===== config.mk =====
export PLATFORM = asap7
export DESIGN_NAME = fpcvt_pipe
export DESIGN_NICKNAME = d
export VERILOG_FILES = /design/src/rtl/fpcvt_pkg.sv /design/src/rtl/fpcvt_lod.sv /design/src/rtl/fpcvt_pipe.sv
export SDC_FILE = /design/constraint.sdc
export NUM_CORES = 1
export LEC_CHECK = 0
export BUFFER_PORTS_ARGS = -buffer_cell BUFx2_ASAP7_75t_R
export CORE_MARGIN = 2
export CORE_UTILIZATION = 59
export CORNER = WC
export DETAILED_ROUTE_END_ITERATION = 10
export HOLD_SLACK_MARGIN = 8.0
export PLACE_DENSITY = 0.81
export SLEW_MARGIN = 40
export SYNTH_ARGS = -nofsm -noshare
export SYNTH_HDL_FRONTEND = slang
export SYNTH_SLANG_ARGS = --single-unit
export TNS_END_PERCENT = 50

===== constraint.sdc =====
# times in ps, capacitances in fF
create_clock -name clk -period 926 [get_ports clk]
set_clock_uncertainty 15 [all_clocks]
set_input_delay 277.8 -clock clk [delete_from_list [all_inputs] [get_ports clk]]
set_output_delay 277.8 -clock clk [all_outputs]
set_load 0.5 [all_outputs]

===== src/rtl/fpcvt_pkg.sv =====
// rtl/fpcvt_pkg.sv - shared constants, helpers and stage payload type for the fpcvt converter
package fpcvt_pkg;

    // Ceiling log2 for sizing position/exponent fields from parameters.
    function automatic int clog2(input int value);
        int r;
        int v;
        r = 0;
        v = value - 1;
        while (v > 0) begin
            r = r + 1;
            v = v >> 1;
        end
        return r;
    endfunction

    // Largest encodable exponent for a given exponent field width.
    function automatic int exp_limit(input int exp_w);
        return (1 << exp_w) - 1;
    endfunction

    // The S2 payload is declared at fixed maximum widths so one type serves
    // every parameterisation; the pipeline uses only the low bits it needs.
    // Supported: MAN_W <= S2_SIG_BITS and working exponent width <= S2_EXP_BITS.
    localparam int S2_EXP_BITS = 8;
    localparam int S2_SIG_BITS = 32;

    typedef struct packed {
        logic                   sign;
        logic [S2_EXP_BITS-1:0] exp;
        logic [S2_SIG_BITS-1:0] sig;
        logic                   rbit;
        logic                   sticky;
        logic                   round_en;
    } s2_payload_t;

endpackage


===== src/rtl/fpcvt_lod.sv =====
// rtl/fpcvt_lod.sv - combinational leading-one detector
//   i_mag  : unsigned magnitude
//   o_pos  : index of the most significant set bit (0 when i_mag is zero)
//   o_zero : i_mag is all zeros
module fpcvt_lod
    import fpcvt_pkg::*;
#(
    parameter int W  = 12,
    parameter int PW = clog2(W)
) (
    input  logic [W-1:0]  i_mag,
    output logic [PW-1:0] o_pos,
    output logic          o_zero
);

    // Ascending scan: the last set bit seen is the most significant one.
    always_comb begin
        o_pos  = '0;
        o_zero = 1'b1;
        for (int i = 0; i < W; i++) begin
            if (i_mag[i]) begin
                o_pos  = PW'(i);
                o_zero = 1'b0;
            end
        end
    end

endmodule


===== src/rtl/fpcvt_pipe.sv =====
// rtl/fpcvt_pipe.sv - 3-stage two's-complement to sign/exponent/significand converter
//   clk, rst                      : clock, asynchronous active-high reset
//   in_valid/in_ready/in_data     : sample handshake, IN_W-bit two's complement
//   in_round                      : 1 = round half up on magnitude, 0 = truncate
//   out_valid/out_ready/out_data  : result handshake, {sign, exp, sig}
//   out_sat, out_inexact          : clamped to max magnitude / discarded bits nonzero
module fpcvt_pipe
    import fpcvt_pkg::*;
#(
    parameter  int IN_W  = 12,
    parameter  int EXP_W = 3,
    parameter  int MAN_W = 4,
    localparam int OUT_W = 1 + EXP_W + MAN_W
) (
    input  logic             clk,
    input  logic             rst,
    input  logic             in_valid,
    output logic             in_ready,
    input  logic [IN_W-1:0]  in_data,
    input  logic             in_round,
    output logic             out_valid,
    input  logic             out_ready,
    output logic [OUT_W-1:0] out_data,
    output logic             out_sat,
    output logic             out_inexact
);

    localparam int PW      = (clog2(IN_W) < 1) ? 1 : clog2(IN_W);
    localparam int EW0     = clog2(IN_W + 1);
    // Working exponent keeps one spare bit so the renormalisation carry and
    // the saturation compare never wrap.
    localparam int EW      = ((EW0 > EXP_W) ? EW0 : EXP_W) + 1;
    localparam int EXP_LIM = exp_limit(EXP_W);

    logic              r_v1, r_v2, r_v3;
    logic              w_ld1, w_ld2, w_ld3;

    logic              r_s1_sign;
    logic [IN_W-1:0]   r_s1_mag;
    logic              r_s1_rnd;

    logic [PW-1:0]     w_p;
    logic              w_zero;
    int                w_e_int;
    logic [EW-1:0]     w_e;
    logic [IN_W-1:0]   w_shift;
    logic [IN_W-1:0]   w_mask;
    logic [IN_W-1:0]   w_rmask;
    s2_payload_t       w_s2;
    s2_payload_t       r_s2;

    logic [MAN_W:0]    w_sig_inc;
    logic [EW-1:0]     w_e3;
    logic [MAN_W-1:0]  w_sig3;
    logic              w_sat3;
    logic              w_inexact3;
    logic [OUT_W-1:0]  w_out3;
    logic              w_unused;

    logic [OUT_W-1:0]  r_out_data;
    logic              r_out_sat;
    logic              r_out_inexact;

    // A stage may load when it is empty or its occupant leaves this cycle;
    // the chain runs combinationally back from out_ready.
    assign w_ld3    = !r_v3 || out_ready;
    assign w_ld2    = !r_v2 || w_ld3;
    assign w_ld1    = !r_v1 || w_ld2;
    assign in_ready = w_ld1;

    // S1: sign and magnitude. The most-negative input maps to 2^(IN_W-1),
    // which still fits in IN_W unsigned bits.
    always_ff @(posedge clk or posedge rst) begin
        if (rst) begin
            r_v1      <= 1'b0;
            r_s1_sign <= 1'b0;
            r_s1_mag  <= '0;
            r_s1_rnd  <= 1'b0;
        end else if (w_ld1) begin
            r_v1 <= in_valid;
            if (in_valid) begin
                r_s1_sign <= in_data[IN_W-1];
                r_s1_mag  <= in_data[IN_W-1] ? (~in_data + IN_W'(1)) : in_data;
                r_s1_rnd  <= in_round;
            end
        end
    end

    fpcvt_lod #(.W(IN_W), .PW(PW)) u_lod (
        .i_mag  (r_s1_mag),
        .o_pos  (w_p),
        .o_zero (w_zero)
    );

    // S2 datapath: w_mask covers every discarded bit, w_rmask only the
    // highest of them (the round bit).
    always_comb begin
        w_e_int = 0;
        if (int'(w_p) >= MAN_W - 1) begin
            w_e_int = int'(w_p) - (MAN_W - 1);
        end
        w_e     = EW'(w_e_int);
        w_shift = r_s1_mag >> w_e;
        w_mask  = (IN_W'(1) << w_e) - IN_W'(1);
        w_rmask = w_mask & ~(w_mask >> 1);
        w_s2    = '0;
        if (!w_zero) begin
            w_s2.sign           = r_s1_sign;
            w_s2.exp[EW-1:0]    = w_e;
            w_s2.sig[MAN_W-1:0] = w_shift[MAN_W-1:0];
            w_s2.rbit           = (r_s1_mag & w_rmask) != '0;
            w_s2.sticky         = (r_s1_mag & w_mask) != '0;
            w_s2.round_en       = r_s1_rnd;
        end
    end

    always_ff @(posedge clk or posedge rst) begin
        if (rst) begin
            r_v2 <= 1'b0;
            r_s2 <= '0;
        end else if (w_ld2) begin
            r_v2 <= r_v1;
            if (r_v1) begin
                r_s2 <= w_s2;
            end
        end
    end

    // S3: round, renormalise on significand carry-out, saturate, pack.
    // Saturation always loses magnitude, so it always reports inexact.
    always_comb begin
        w_sig_inc  = {1'b0, r_s2.sig[MAN_W-1:0]} + {{MAN_W{1'b0}}, r_s2.rbit & r_s2.round_en};
        w_e3       = r_s2.exp[EW-1:0];
        w_sig3     = w_sig_inc[MAN_W-1:0];
        if (w_sig_inc[MAN_W]) begin
            w_sig3 = MAN_W'(1) << (MAN_W - 1);
            w_e3   = w_e3 + EW'(1);
        end
        w_sat3     = w_e3 > EW'(EXP_LIM);
        w_inexact3 = r_s2.sticky || w_sat3;
        if (w_sat3) begin
            w_out3 = {r_s2.sign, {EXP_W{1'b1}}, {MAN_W{1'b1}}};
        end else begin
            w_out3 = {r_s2.sign, w_e3[EXP_W-1:0], w_sig3};
        end
    end

    always_ff @(posedge clk or posedge rst) begin
        if (rst) begin
            r_v3          <= 1'b0;
            r_out_data    <= '0;
            r_out_sat     <= 1'b0;
            r_out_inexact <= 1'b0;
        end else if (w_ld3) begin
            r_v3 <= r_v2;
            if (r_v2) begin
                r_out_data    <= w_out3;
                r_out_sat     <= w_sat3;
                r_out_inexact <= w_inexact3;
            end
        end
    end

    assign out_valid   = r_v3;
    assign out_data    = r_out_data;
    assign out_sat     = r_out_sat;
    assign out_inexact = r_out_inexact;

    // Upper payload bits and high shifted bits are intentionally dropped.
    assign w_unused = ^{r_s2, w_shift};

endmodule


==> reports/summary.md, run 1 <==
The run finished with clean final reports. The run gives 2 as the number of buffers between clock root and the deepest sink. The number of routed nets with antenna violations was 0; the arithmetic-cell share of the synthesized area counting full adders, half adders and majority gates was 0%. For this configuration, the core starts out at a cell density of 62.2%.

Routability-driven placement finished with a final weighted congestion of 0.555. The library cell used as clock root buffer is BUFx2. The tools report the max-slew violation total from the final report as 0. In the final layout, the share of cells above drive strength 1 is 31.7%. In the final design database the tool counted 363 nets. Measured against its own limit, the worst slew margin works out to 45.8%. The tools report the number of hold buffers added after CTS as 0. The share of synthesized area in the top cell type comes to 37.8%.

In this run, synthesis produced a sequential element count of 39. The area share of and/or/nand/nor cells after synthesis is 22.1%, and the total wirelength of the detailed-routed design is 707 microns. Synthesis produced a netlist whose cell count is 286. The clock transition at the register clock pins on the worst setup and hold paths after CTS is 56 ps. The number of antenna diodes in the final layout is 0. In the routed design, unresolved DRC markers number 0. The vias after detailed routing was 2,837; the setup fix buffers added after clock tree synthesis was 0. The largest family of logic cells by synthesized area was compound AO/OA/AOI/OAI gates. The summed area of non-filler cells in the final layout was 44.1 sq um; the count of TritonRoute iterations in the first routing pass was 4. Based on the critical path, the design can be clocked at up to 1.34 GHz.

The mean cell area of the mapped netlist was 0.137 sq um. The number of levels in the clock H-tree is 2, and the final period utilization is 80.4%. On the worst path, the slowest cell contributes a delay of 54 ps. The signal on the critical path passes through BUFx2, OR3x1, OR2x2, BUFx2. TritonCTS built the clock tree. The quantity of I/O buffers inserted on ports was 28. The largest total area in the synthesized netlist belongs to DFFASRHQNx1. Summed over all nets, the half-perimeter wirelength after detailed placement is 570 microns.

The worst-case IR drop observed on VDD is 0.000995 V. The area share of xor/xnor cells in the synthesized design was 2.46%; the proportion of synthesized chip area in sequential cells was 37.8%. Setup repair after global routing left no endpoint under its margin. The number of warnings issued by yosys is 1, and the slew at the pin closest to its max-slew limit is 174 ps. Once placement finished, the instance area stood at 43.4 sq um. The number of buffers added by the clock tree synthesis step was 5; the leakage component of the power was 0.399 uW. The die outline area is 148 sq um. Excluding fillers, the count of instances in the completed layout stands at 405.

For the sum of negative setup slack, the log shows 0 ps. The flip-flop cell with the highest count after synthesis was DFFASRHQNx1. The number of global-route vias before repair was 2,552. The run gives 82 ps as the insertion delay of the later-clocked pin in the worst-skew pair. The number of stages on the worst hold path works out to 1. After detailed placement, the design holds a cell count of 397.

The synthesized netlist occupies a cell area of 39.2 sq um. Sorting the synthesized cells by area gives the leading types as DFFASRHQNx1 (38%), OA21x2 (7.6%), NAND2x1 (5.6%). Data on the critical path arrives at its endpoint at 452 ps. The initialized floorplan defines 29 standard-cell rows. The clock sink total came out at 39. Ranked by instance count, the synthesized netlist is headed by DFFASRHQNx1 (39), INVx1 (31), OA21x2 (29), NAND2x1 (25), OR3x1 (19). Setup violations remaining at the end of the flow were counted as 0.

The class of the tightest hold or removal check was flop to flop. The cell that appears most often on the critical path is BUFx2. Cell with the most instances after synthesis: DFFASRHQNx1.

Of all nets on the critical path, the largest fanout is 6. Max-cap violations in this run came to 0. The run gives 29 as the boundary pin count. The number of gates resized after CTS was 0. The first global-routing pass estimated 1210 microns of wire. The wire length per cell after detailed routing came out at 1.75 microns.

The height of the die is 12.1 microns, and the core region area is 63.0 sq um. For the largest net degree at the start of global routing, the log shows 40. The synthesized netlist devotes 31.0% of its cell area to compound gates.

STA classifies the critical path startpoint as a primary input. For the worst flop-to-flop path, the logic depth is 8. The synthesis-to-finish area growth works out to 12.7%. The type of the worst setup path was primary input to output port.

Global routing used 5.97% of the available tracks. Total power for the finished layout comes to 139 uW. Global routing finished with a remaining overflow of 0.

The minimum clock period after layout was 745 ps; the post-synthesis async set-or-reset flop share was 100%. The power per unit of standard cell area is 3150 nW/um^2, and the number of vias per cell after detailed routing is 7.00. From left edge to right edge, the die measures 12.1 microns.

Initial DRC count: 66. The worst setup path is captured at an output port. Cells fill 70.1% of the core in the end. For this design, the slowest cell found on the critical path is OR2x2. The run gives 633 ps as the endpoint required time on the critical path.

The final hold violation count is 0, and the count of unique library cells instantiated by Yosys is 38.
==> layout make-up <==
cell class | instances | area, sq um
clock buffer | 6 | 0.539
clock inverter | 2 | 0.190
timing repair buffer | 28 | 2.04
multi-input combinational | 202 | 21.8
tap | 58 | 1.69
fill | 345 | 18.9
tie | 39 | 1.71
sequential | 39 | 14.8
inverter | 31 | 1.40
==> routing by layer <==
metal / track usage, % / routed length [microns]
M7: 0 / 0
M6: 0 / 0
M5: 1.73 / 19
M4: 2.03 / 85
M3: 12.4 / 360
M2: 12.8 / 242
==> critical path, delay by kind of cell <==
family                 cells  cell delay, ps
and+or+nand+nor            2             108
buffers and inverters      2              64
==> kinds of logic after synthesis <==
family | after synthesis
xor gates and xnor gates | 6
DFF | 39
buffers and inverters | 44
other | 1
AOI/OAI and AO/OA | 105
and+or+nand+nor | 91
==> cells in the final DEF, fill, tap and decap left out, types with 10 or more instances in the layout <==
cell type	Yosys	layout
AOI21x1	10	10
INVx1	31	29
AO21x1	15	15
TIEHIx1	1	39
OR3x1	19	19
AND3x1	11	11
OA211x2	13	13
BUFx2	7	33
NAND2x1	25	25
OA21x2	29	29
OAI21x1	14	14
DFFASRHQNx1	39	39
==> where the power goes <==
| group | switching (uW) | internal [uW] | total (uW) | leakage, uW |
|---|---|---|---|---|
| sequential | 9.63 | 48.1 | 57.8 | 0.105 |
| combinational | 28.4 | 30.7 | 59.4 | 0.283 |
| clock | 13.4 | 8.24 | 21.7 | 0.0112 |
==> metrics by stage <==
stage	worst slack (ps)	hold WS (ps)
finish	181	66.3
detailed placement	170	68.7
global placement	174	67.9
global route	175	69.8
floorplan	225	65.2
CTS	181	66.8
==> sequential cells by signal, summed over array words and instances (netlist names) <==
signal       flops
out_data         8
r_v1             1
r_s2            12
r_v2             1
out_sat          1
r_s1_rnd         1
out_inexact      1
out_valid        1
r_s1_sign        1
r_s1_mag        12
==> worst paths after layout <==
kind | start | end | slack [ps]
worst max-delay path | out_ready | in_ready | 181
worst min-delay path | out_data[0]$_DFFE_PP0P_ | out_data[0]$_DFFE_PP0P_ | 66
worst max register to register | r_s1_mag[11]$_DFFE_PP0P_ | r_s2[3]$_DFFE_PP0P_ | 321
worst min register to register | out_data[0]$_DFFE_PP0P_ | out_data[0]$_DFFE_PP0P_ | 66
max in group asynchronous | rst | r_s2[2]$_DFFE_PP0P_ | 633
min in group asynchronous | rst | r_s1_sign$_DFFE_PP0P_ | 210
Power figures use the tool's default switching activity.
==> run 2: changes to the inputs <==
==> constraint.sdc (replaced) <==
# times in ps, capacitances in fF
create_clock -name clk -period 690 [get_ports clk]
set_clock_uncertainty 15 [all_clocks]
set_input_delay 207 -clock clk [delete_from_list [all_inputs] [get_ports clk]]
set_output_delay 207 -clock clk [all_outputs]
set_load 0.5 [all_outputs]
==> run 2 against run 1 <==
Net effect: largest power group unchanged; count of clock-buffer cells in the layout fell by 1; final cell count rose by 1.7%; first-iteration DRC count rose by 26%; cell area rose by 1.4%; register-to-register slack got worse by 230 ps; die area did not move; hold slack got worse by 0.23 ps; power rose by 32%; via count fell by 0.21%.
==> reports/summary.md, run 2 (synthesized netlist as in run 1, its figures left out) <==
The routed design has 712 microns of wire. The number of fill cells in the layout is 340, and the number of buffers between clock root and the deepest sink is 2. The run gives 0 as the max-slew violation total from the final report.

Among cell families on the critical path, the largest total delay comes from simple AND/OR/NAND/NOR gates. The logs give 47.6% for the headroom to the max-slew limit and 81 ps for the insertion delay of the later-clocked pin in the worst-skew pair. The height of the die came out at 12.1 microns. For the pin with the worst max-slew slack, the measured transition is 168 ps.

CTS placed an instance of BUFx2 at the clock tree root. The quantity of I/O buffers inserted on ports was 28; the number of vias per cell after detailed routing was 6.87. For this design, the CTS-stage hold fixing added 0 buffers.

The stage delay of the slowest cell on the critical path is 55 ps, and the critical path data arrival time is 382 ps. At the end of routability-driven placement, the weighted congestion stood at 0.574. Once detailed placement completed, the half-perimeter wirelength came to 570 microns. TritonCTS built the clock tree. The number of routed nets with antenna violations was 0. By instance count, the cell type seen most on the critical path is BUFx2. For the setup fix buffers added after clock tree synthesis, the log shows 0. Summed over all cells, the static leakage comes to 0.409 uW. The worst hold margin was 66.0 ps; the synthesis-to-finish area growth was 14.2%.

STA classifies the critical path endpoint as an output port. The vias after detailed routing came out at 2,831. The summed area of non-filler cells in the final layout was 44.7 sq um. The top cell types in the final layout, fill and taps aside, are DFFASRHQNx1 (39), TIEHIx1 (39), BUFx2 (37).

The run gives 0 as the final setup violation count. The power per unit of standard cell area came out at 4080 nW/um^2. On the critical path, the stage with the largest delay is an instance of OR2x2. Pin placement for this block handled 29 I/O pins.

Number of global-route vias before repair: 2,591. The tightest min-delay check is of the flop to flop type. At the end of the flow, the number of nets in the layout was 371. Summing all placed instances gives a cell area of 43.9 sq um. The total track usage came out at 5.93%. Startpoint kind of the worst setup timing path: a primary input. The effective utilization at floorplan came out at 62.2%.

By startpoint and endpoint, the worst setup path is classified as primary input to output port. The wire length of the first global-routing pass is 1190 microns, and the endpoint required time on the critical path is 468 ps. The maximum fanout along the worst path is 6, and the final hold violation count is 0. Quantity of gates resized following cts: 0. Walking the worst path, the cells encountered are BUFx2, OR3x1, OR2x2, BUFx2. The tools report the largest net degree at the start of global routing as 40.

Setup repair after global routing left no endpoint under its margin. The count of TritonRoute iterations in the first routing pass was 2. The buffering stage count on the worst path with inverters included is 2, and the number of antenna cells inserted is 0. Adding up every negative setup slack in the final design gives 0 ps. The DRC violation count after routing came out at 0. The H-tree generated during clock tree synthesis spans 2 levels. The ratio of cells with drive above 1 in the final layout was 32.8%.

Clock-pin slew was measured on the worst setup and hold paths at 56 ps. The maximum frequency from static timing analysis was 1.65 GHz. Across the run, the number of max-cap violations was 0. Dividing the detail-routed wire length by the instance count gives 1.73 microns. The number of buffers added by the clock tree synthesis step was 5. The minimum clock period after layout was 604 ps; the overall overflow remaining after global route was 0. Measured along the x axis, the die boundary spans 12.1 microns.

The flow ran to the end, and the final reports show no timing, DRC or antenna violations. In the finished design, the share of the clock period the worst path needs comes to 87.6%. IR analysis of the VDD net gives a maximum drop of 0.00112 V. The die covers 148 sq um. The logs give 29 for the number of standard-cell rows in the floorplan and 39 for the clock sink total.

The initial DRC count is 83. The region available for standard cell placement spans 63.0 sq um.
[run 2: changes by cell type in the layout (fill, tap and decap cells not counted)]
cell	previous run	this run
INVx2	1	0
INVx3	1	2
BUFx2	33	37
BUFx6f	0	1
BUFx8	1	0
BUFx3	0	2
INVx1	29	30
INVx5	1	0
BUFx10	0	1
[run 2: worst reg2reg max path, stage by stage (launching register included)]
cell and delay (ps):
DFFASRHQNx1 132, AND2x4 49, OA211x2 50, OA211x2 58, OAI21x1 67, NAND3x2 47, OA211x2 76, OA33x2 62
AO21x2 38
[run 2: final cells by class]
class	count	area, sq um	area share, %
clock buffer	5	0.365	0.815
sequential	39	14.8	33.1
multi-input combinational	202	21.8	48.7
tie	39	1.71	3.81
tap	58	1.69	3.78
timing repair buffer	36	2.86	6.39
clock inverter	2	0.160	0.359
inverter	31	1.39	3.10
[run 2: power by group]
part           switching, uW  total [uW]  internal, uW
Combinational           38.3        80.6          42.0
Clock                   17.8        24.8          6.96
Sequential              12.8        77.4          64.5
[run 2: final timing paths]
| kind | slack, ps | endpoint | cells past startpoint | start |
|---|---|---|---|---|
| setup / recovery | 86 | in_ready | 4 | out_ready |
| hold / removal | 66 | out_data[1]$_DFFE_PP0P_ | 1 | out_data[1]$_DFFE_PP0P_ |
| setup reg to reg | 95 | r_s2[5]$_DFFE_PP0P_ | 8 | r_s1_mag[3]$_DFFE_PP0P_ |
| hold reg to reg | 66 | out_data[1]$_DFFE_PP0P_ | 1 | out_data[1]$_DFFE_PP0P_ |
| max in group asynchronous | 457 | r_s2[2]$_DFFE_PP0P_ | 3 | rst |
| min in group asynchronous | 112 | r_v2$_DFFE_PP0P_ | 2 | rst |
[run 2: metal layers]
| layer | global-route usage (%) | part of all wire [%] | up-vias | wire length [microns] |
|---|---|---|---|---|
| M4 | 1.82 | 9.4 | 17 | 67 |
| M3 | 12.9 | 52 | 166 | 373 |
| M2 | 12.0 | 35 | 1542 | 251 |
| M6 | 0 | 0 | 0 | 0 |
| M5 | 1.89 | 2.8 | 0 | 20 |
| M7 | 0 | 0 | - | 0 |
| M1 | - | - | 1106 | - |
[run 2: stage by stage]
step | power, uW | worst slack [ps] | utilization [%] | std cells
floorplan | 147 | 59.5 | - | 324
global placement | 158 | 12.4 | 69.3 | 401
detailed placement | 159 | 11.3 | 69.6 | 403
CTS | 182 | 86.8 | 70.4 | 410
global route | 190 | 82.8 | 71.0 | 412
finish | 183 | 85.8 | 71.0 | 412
==> run 3: changes to the inputs <==
--- a/config.mk
+++ b/config.mk
@@ -6,13 +6,12 @@
 export NUM_CORES = 1
 export LEC_CHECK = 0
 export BUFFER_PORTS_ARGS = -buffer_cell BUFx2_ASAP7_75t_R
-export CORE_MARGIN = 2
+export CORE_MARGIN = 1
 export CORE_UTILIZATION = 59
 export CORNER = WC
 export DETAILED_ROUTE_END_ITERATION = 10
 export HOLD_SLACK_MARGIN = 8.0
 export PLACE_DENSITY = 0.81
-export SLEW_MARGIN = 40
 export SYNTH_ARGS = -nofsm -noshare
 export SYNTH_HDL_FRONTEND = slang
 export SYNTH_SLANG_ARGS = --single-unit
==> run 3 against run 2 <==
Net effect: worst setup slack better by 0.081 ps; first-iteration DRC count fell by 3.6%; global-route usage rose by 3.0 points; critical endpoint unchanged.
==> reports/summary.md, run 3 (synthesized netlist as in run 1, its figures left out) <==
The number of global-route vias before repair is 2,640, and the summed area of non-filler cells in the final layout is 44.2 sq um. The tools report the number of hold buffers added after CTS as 0. The internal portion of the total power is 113 uW.

Setup violations remaining at the end of the flow were counted as 0. Once placement finished, the instance area stood at 43.7 sq um. Power per unit of standard cell area: 4130 nW/um^2. The share of total power in sequential cells was 42.5%; the DRC violation count after routing was 0. The run gives 2 as the number of buffers between clock root and the deepest sink. The number of routed nets with antenna violations came out at 0. The worst register-to-register path ends at r_s2[5]$_DFFE_PP0P_. The logs give 0 for the setup fix buffers added after clock tree synthesis and 468 ps for the endpoint required time on the critical path.

The wire length per cell after detailed routing is 1.75 microns. The flow ran to the end, and the final reports show no timing, DRC or antenna violations. Reported max-cap violation count: 0. The number of antenna cells inserted is 0, and the slew at the pin closest to its max-slew limit is 252 ps. After global routing the overflow that remains totals 0.

The floorplan step set the die width to 10.1 microns. The tools report the library cell used as clock root buffer as BUFx2. Net switching is 37.9% of the power. The final RePlAce weighted congestion was 0.584.

For the HPWL after detailed placement, the log shows 569 microns. The leakage component of the power was 0.399 uW; the insertion delay of the later-clocked pin in the worst-skew pair was 82 ps. The worst-case IR drop observed on VDD is 0.00119 V. Using the TritonRoute via totals, the vias-per-cell ratio works out to 7.04. In this run, the combinational gates consume 44.2% of the power.

At the worst endpoint, the arrival time is 382 ps. The most critical setup path has its endpoint at in_ready. The final hold violation count was 0.

The run gives 0 as the max-slew violation total from the final report. The tools report the total power as 183 uW. The clock network is responsible for 13.3% of the overall power. The effective utilization at floorplan was 61.7%.

The routed layout has 2,874 vias. Final hold analysis gives a worst-case slack of 67.5 ps. By startpoint and endpoint, the worst setup path is classified as primary input to output port. Relative to the synthesized area, the layout overhead comes to 12.8%. The class of the tightest hold or removal check is flop to flop.

The number of clock buffers added by TritonCTS is 5. The total wirelength of the detailed-routed design came out at 715 microns. The wire length of the first global-routing pass is 1170 microns.

In the layout the commonest cells are DFFASRHQNx1 (39), TIEHIx1 (39), BUFx2 (37). For this run, the total global-route usage over all layers was measured as 8.98%. CTS saw 39 sinks.

The maximum fanout along the worst path works out to 6. In the final layout, the share of cells above drive strength 1 is 32.0%. In this run the core area contains 29 standard-cell rows. STA classifies the critical path startpoint as a primary input.

The H-tree generated during clock tree synthesis spans 2 levels. Entering global routing, the biggest net connects 40 pins. Gates resized during post-CTS repair numbered 0. The final net count was 367. The quantity of I/O buffers inserted on ports is 28.

The region available for standard cell placement spans 63.4 sq um. During I/O placement, the number of pins put on the boundary was 29. The number of cells on the worst reg-to-reg path is 8.

The worst path needs 604 ps of the cycle, external delays included. Setup slack on the worst reg-to-reg path comes out at 100 ps. The die covers 103 sq um.

Final period utilization: 87.6%. Based on the critical path, the design can be clocked at up to 1.66 GHz. In this run the power spent charging and discharging nets is 69.2 uW. In this run the tightest slew margin relative to its limit is 21.2%.

The initial DRC count was 80. After clock tree synthesis, the clock-pin slew on the worst setup and hold paths is 54 ps. The worst register-to-register path begins at r_s1_mag[3]$_DFFE_PP0P_. The kind of capture point of the worst setup path was an output port. The height of the die is 10.1 microns. For the count of TritonRoute iterations in the first routing pass, the log shows 4.

Summed over all failing endpoints, the final setup total negative slack is 0 ps. TritonCTS built the clock tree. Setup repair after global routing left no endpoint under its margin. The launching element of the worst setup path was out_ready.
run 3: critical path, stage by stage:
cell   delay [ps]
BUFx2          27
OR3x1          54
OR2x2          55
BUFx2          37
run 3: final cells by class:
cell class	count	area (sq um)
fill	368	19.2
timing repair buffer	32	2.33
tie	39	1.71
tap	58	1.69
sequential	39	14.8
inverter	31	1.37
multi-input combinational	202	21.8
clock inverter	2	0.160
clock buffer	5	0.365
run 3: stage by stage:
| step | utilization (%) | worst slack, ps | std cells |
|---|---|---|---|
| final | 69.7 | 85.8 | 408 |
| after global routing | 69.7 | 81.1 | 408 |
| after CTS | 69.7 | 85.9 | 408 |
| after detailed placement | 68.9 | 5.32 | 401 |
| after global placement | 68.9 | 12.6 | 401 |
| after floorplan | - | 59.5 | 324 |
run 3: worst min-delay path by stage:
stage	depth (start not counted)	startpoint	end
final	1	out_data[4]$_DFFE_PP0P_	out_data[4]$_DFFE_PP0P_
after floorplan	1	out_data[5]$_DFFE_PP0P_	out_data[5]$_DFFE_PP0P_
after detailed placement	1	out_data[4]$_DFFE_PP0P_	out_data[4]$_DFFE_PP0P_
after CTS	1	out_data[4]$_DFFE_PP0P_	out_data[4]$_DFFE_PP0P_
after global routing	1	out_data[2]$_DFFE_PP0P_	out_data[2]$_DFFE_PP0P_
after global placement	1	out_data[5]$_DFFE_PP0P_	out_data[5]$_DFFE_PP0P_
run 3: routing by layer:
| layer | global-route usage [%] | vias up | wire, microns |
|---|---|---|---|
| M7 | 0 | - | 0 |
| M6 | 0 | 2 | 0 |
| M5 | 2.70 | 2 | 18 |
| M4 | 2.68 | 28 | 70 |
| M3 | 20.5 | 177 | 397 |
| M2 | 17.4 | 1566 | 228 |
| M1 | - | 1099 | - |
run 3: power groups by stage:
stage / registers (uW) / logic [uW] / clock network (uW)
5_1_grt: 78.6 / 84.4 / 25.8
6_report: 77.6 / 80.7 / 24.2
2_1_floorplan: 76.8 / 70.0 / 0
3_5_place_dp: 79.2 / 80.2 / 0
3_3_place_gp: 78.7 / 78.9 / 0
4_1_cts: 77.6 / 80.4 / 24.6
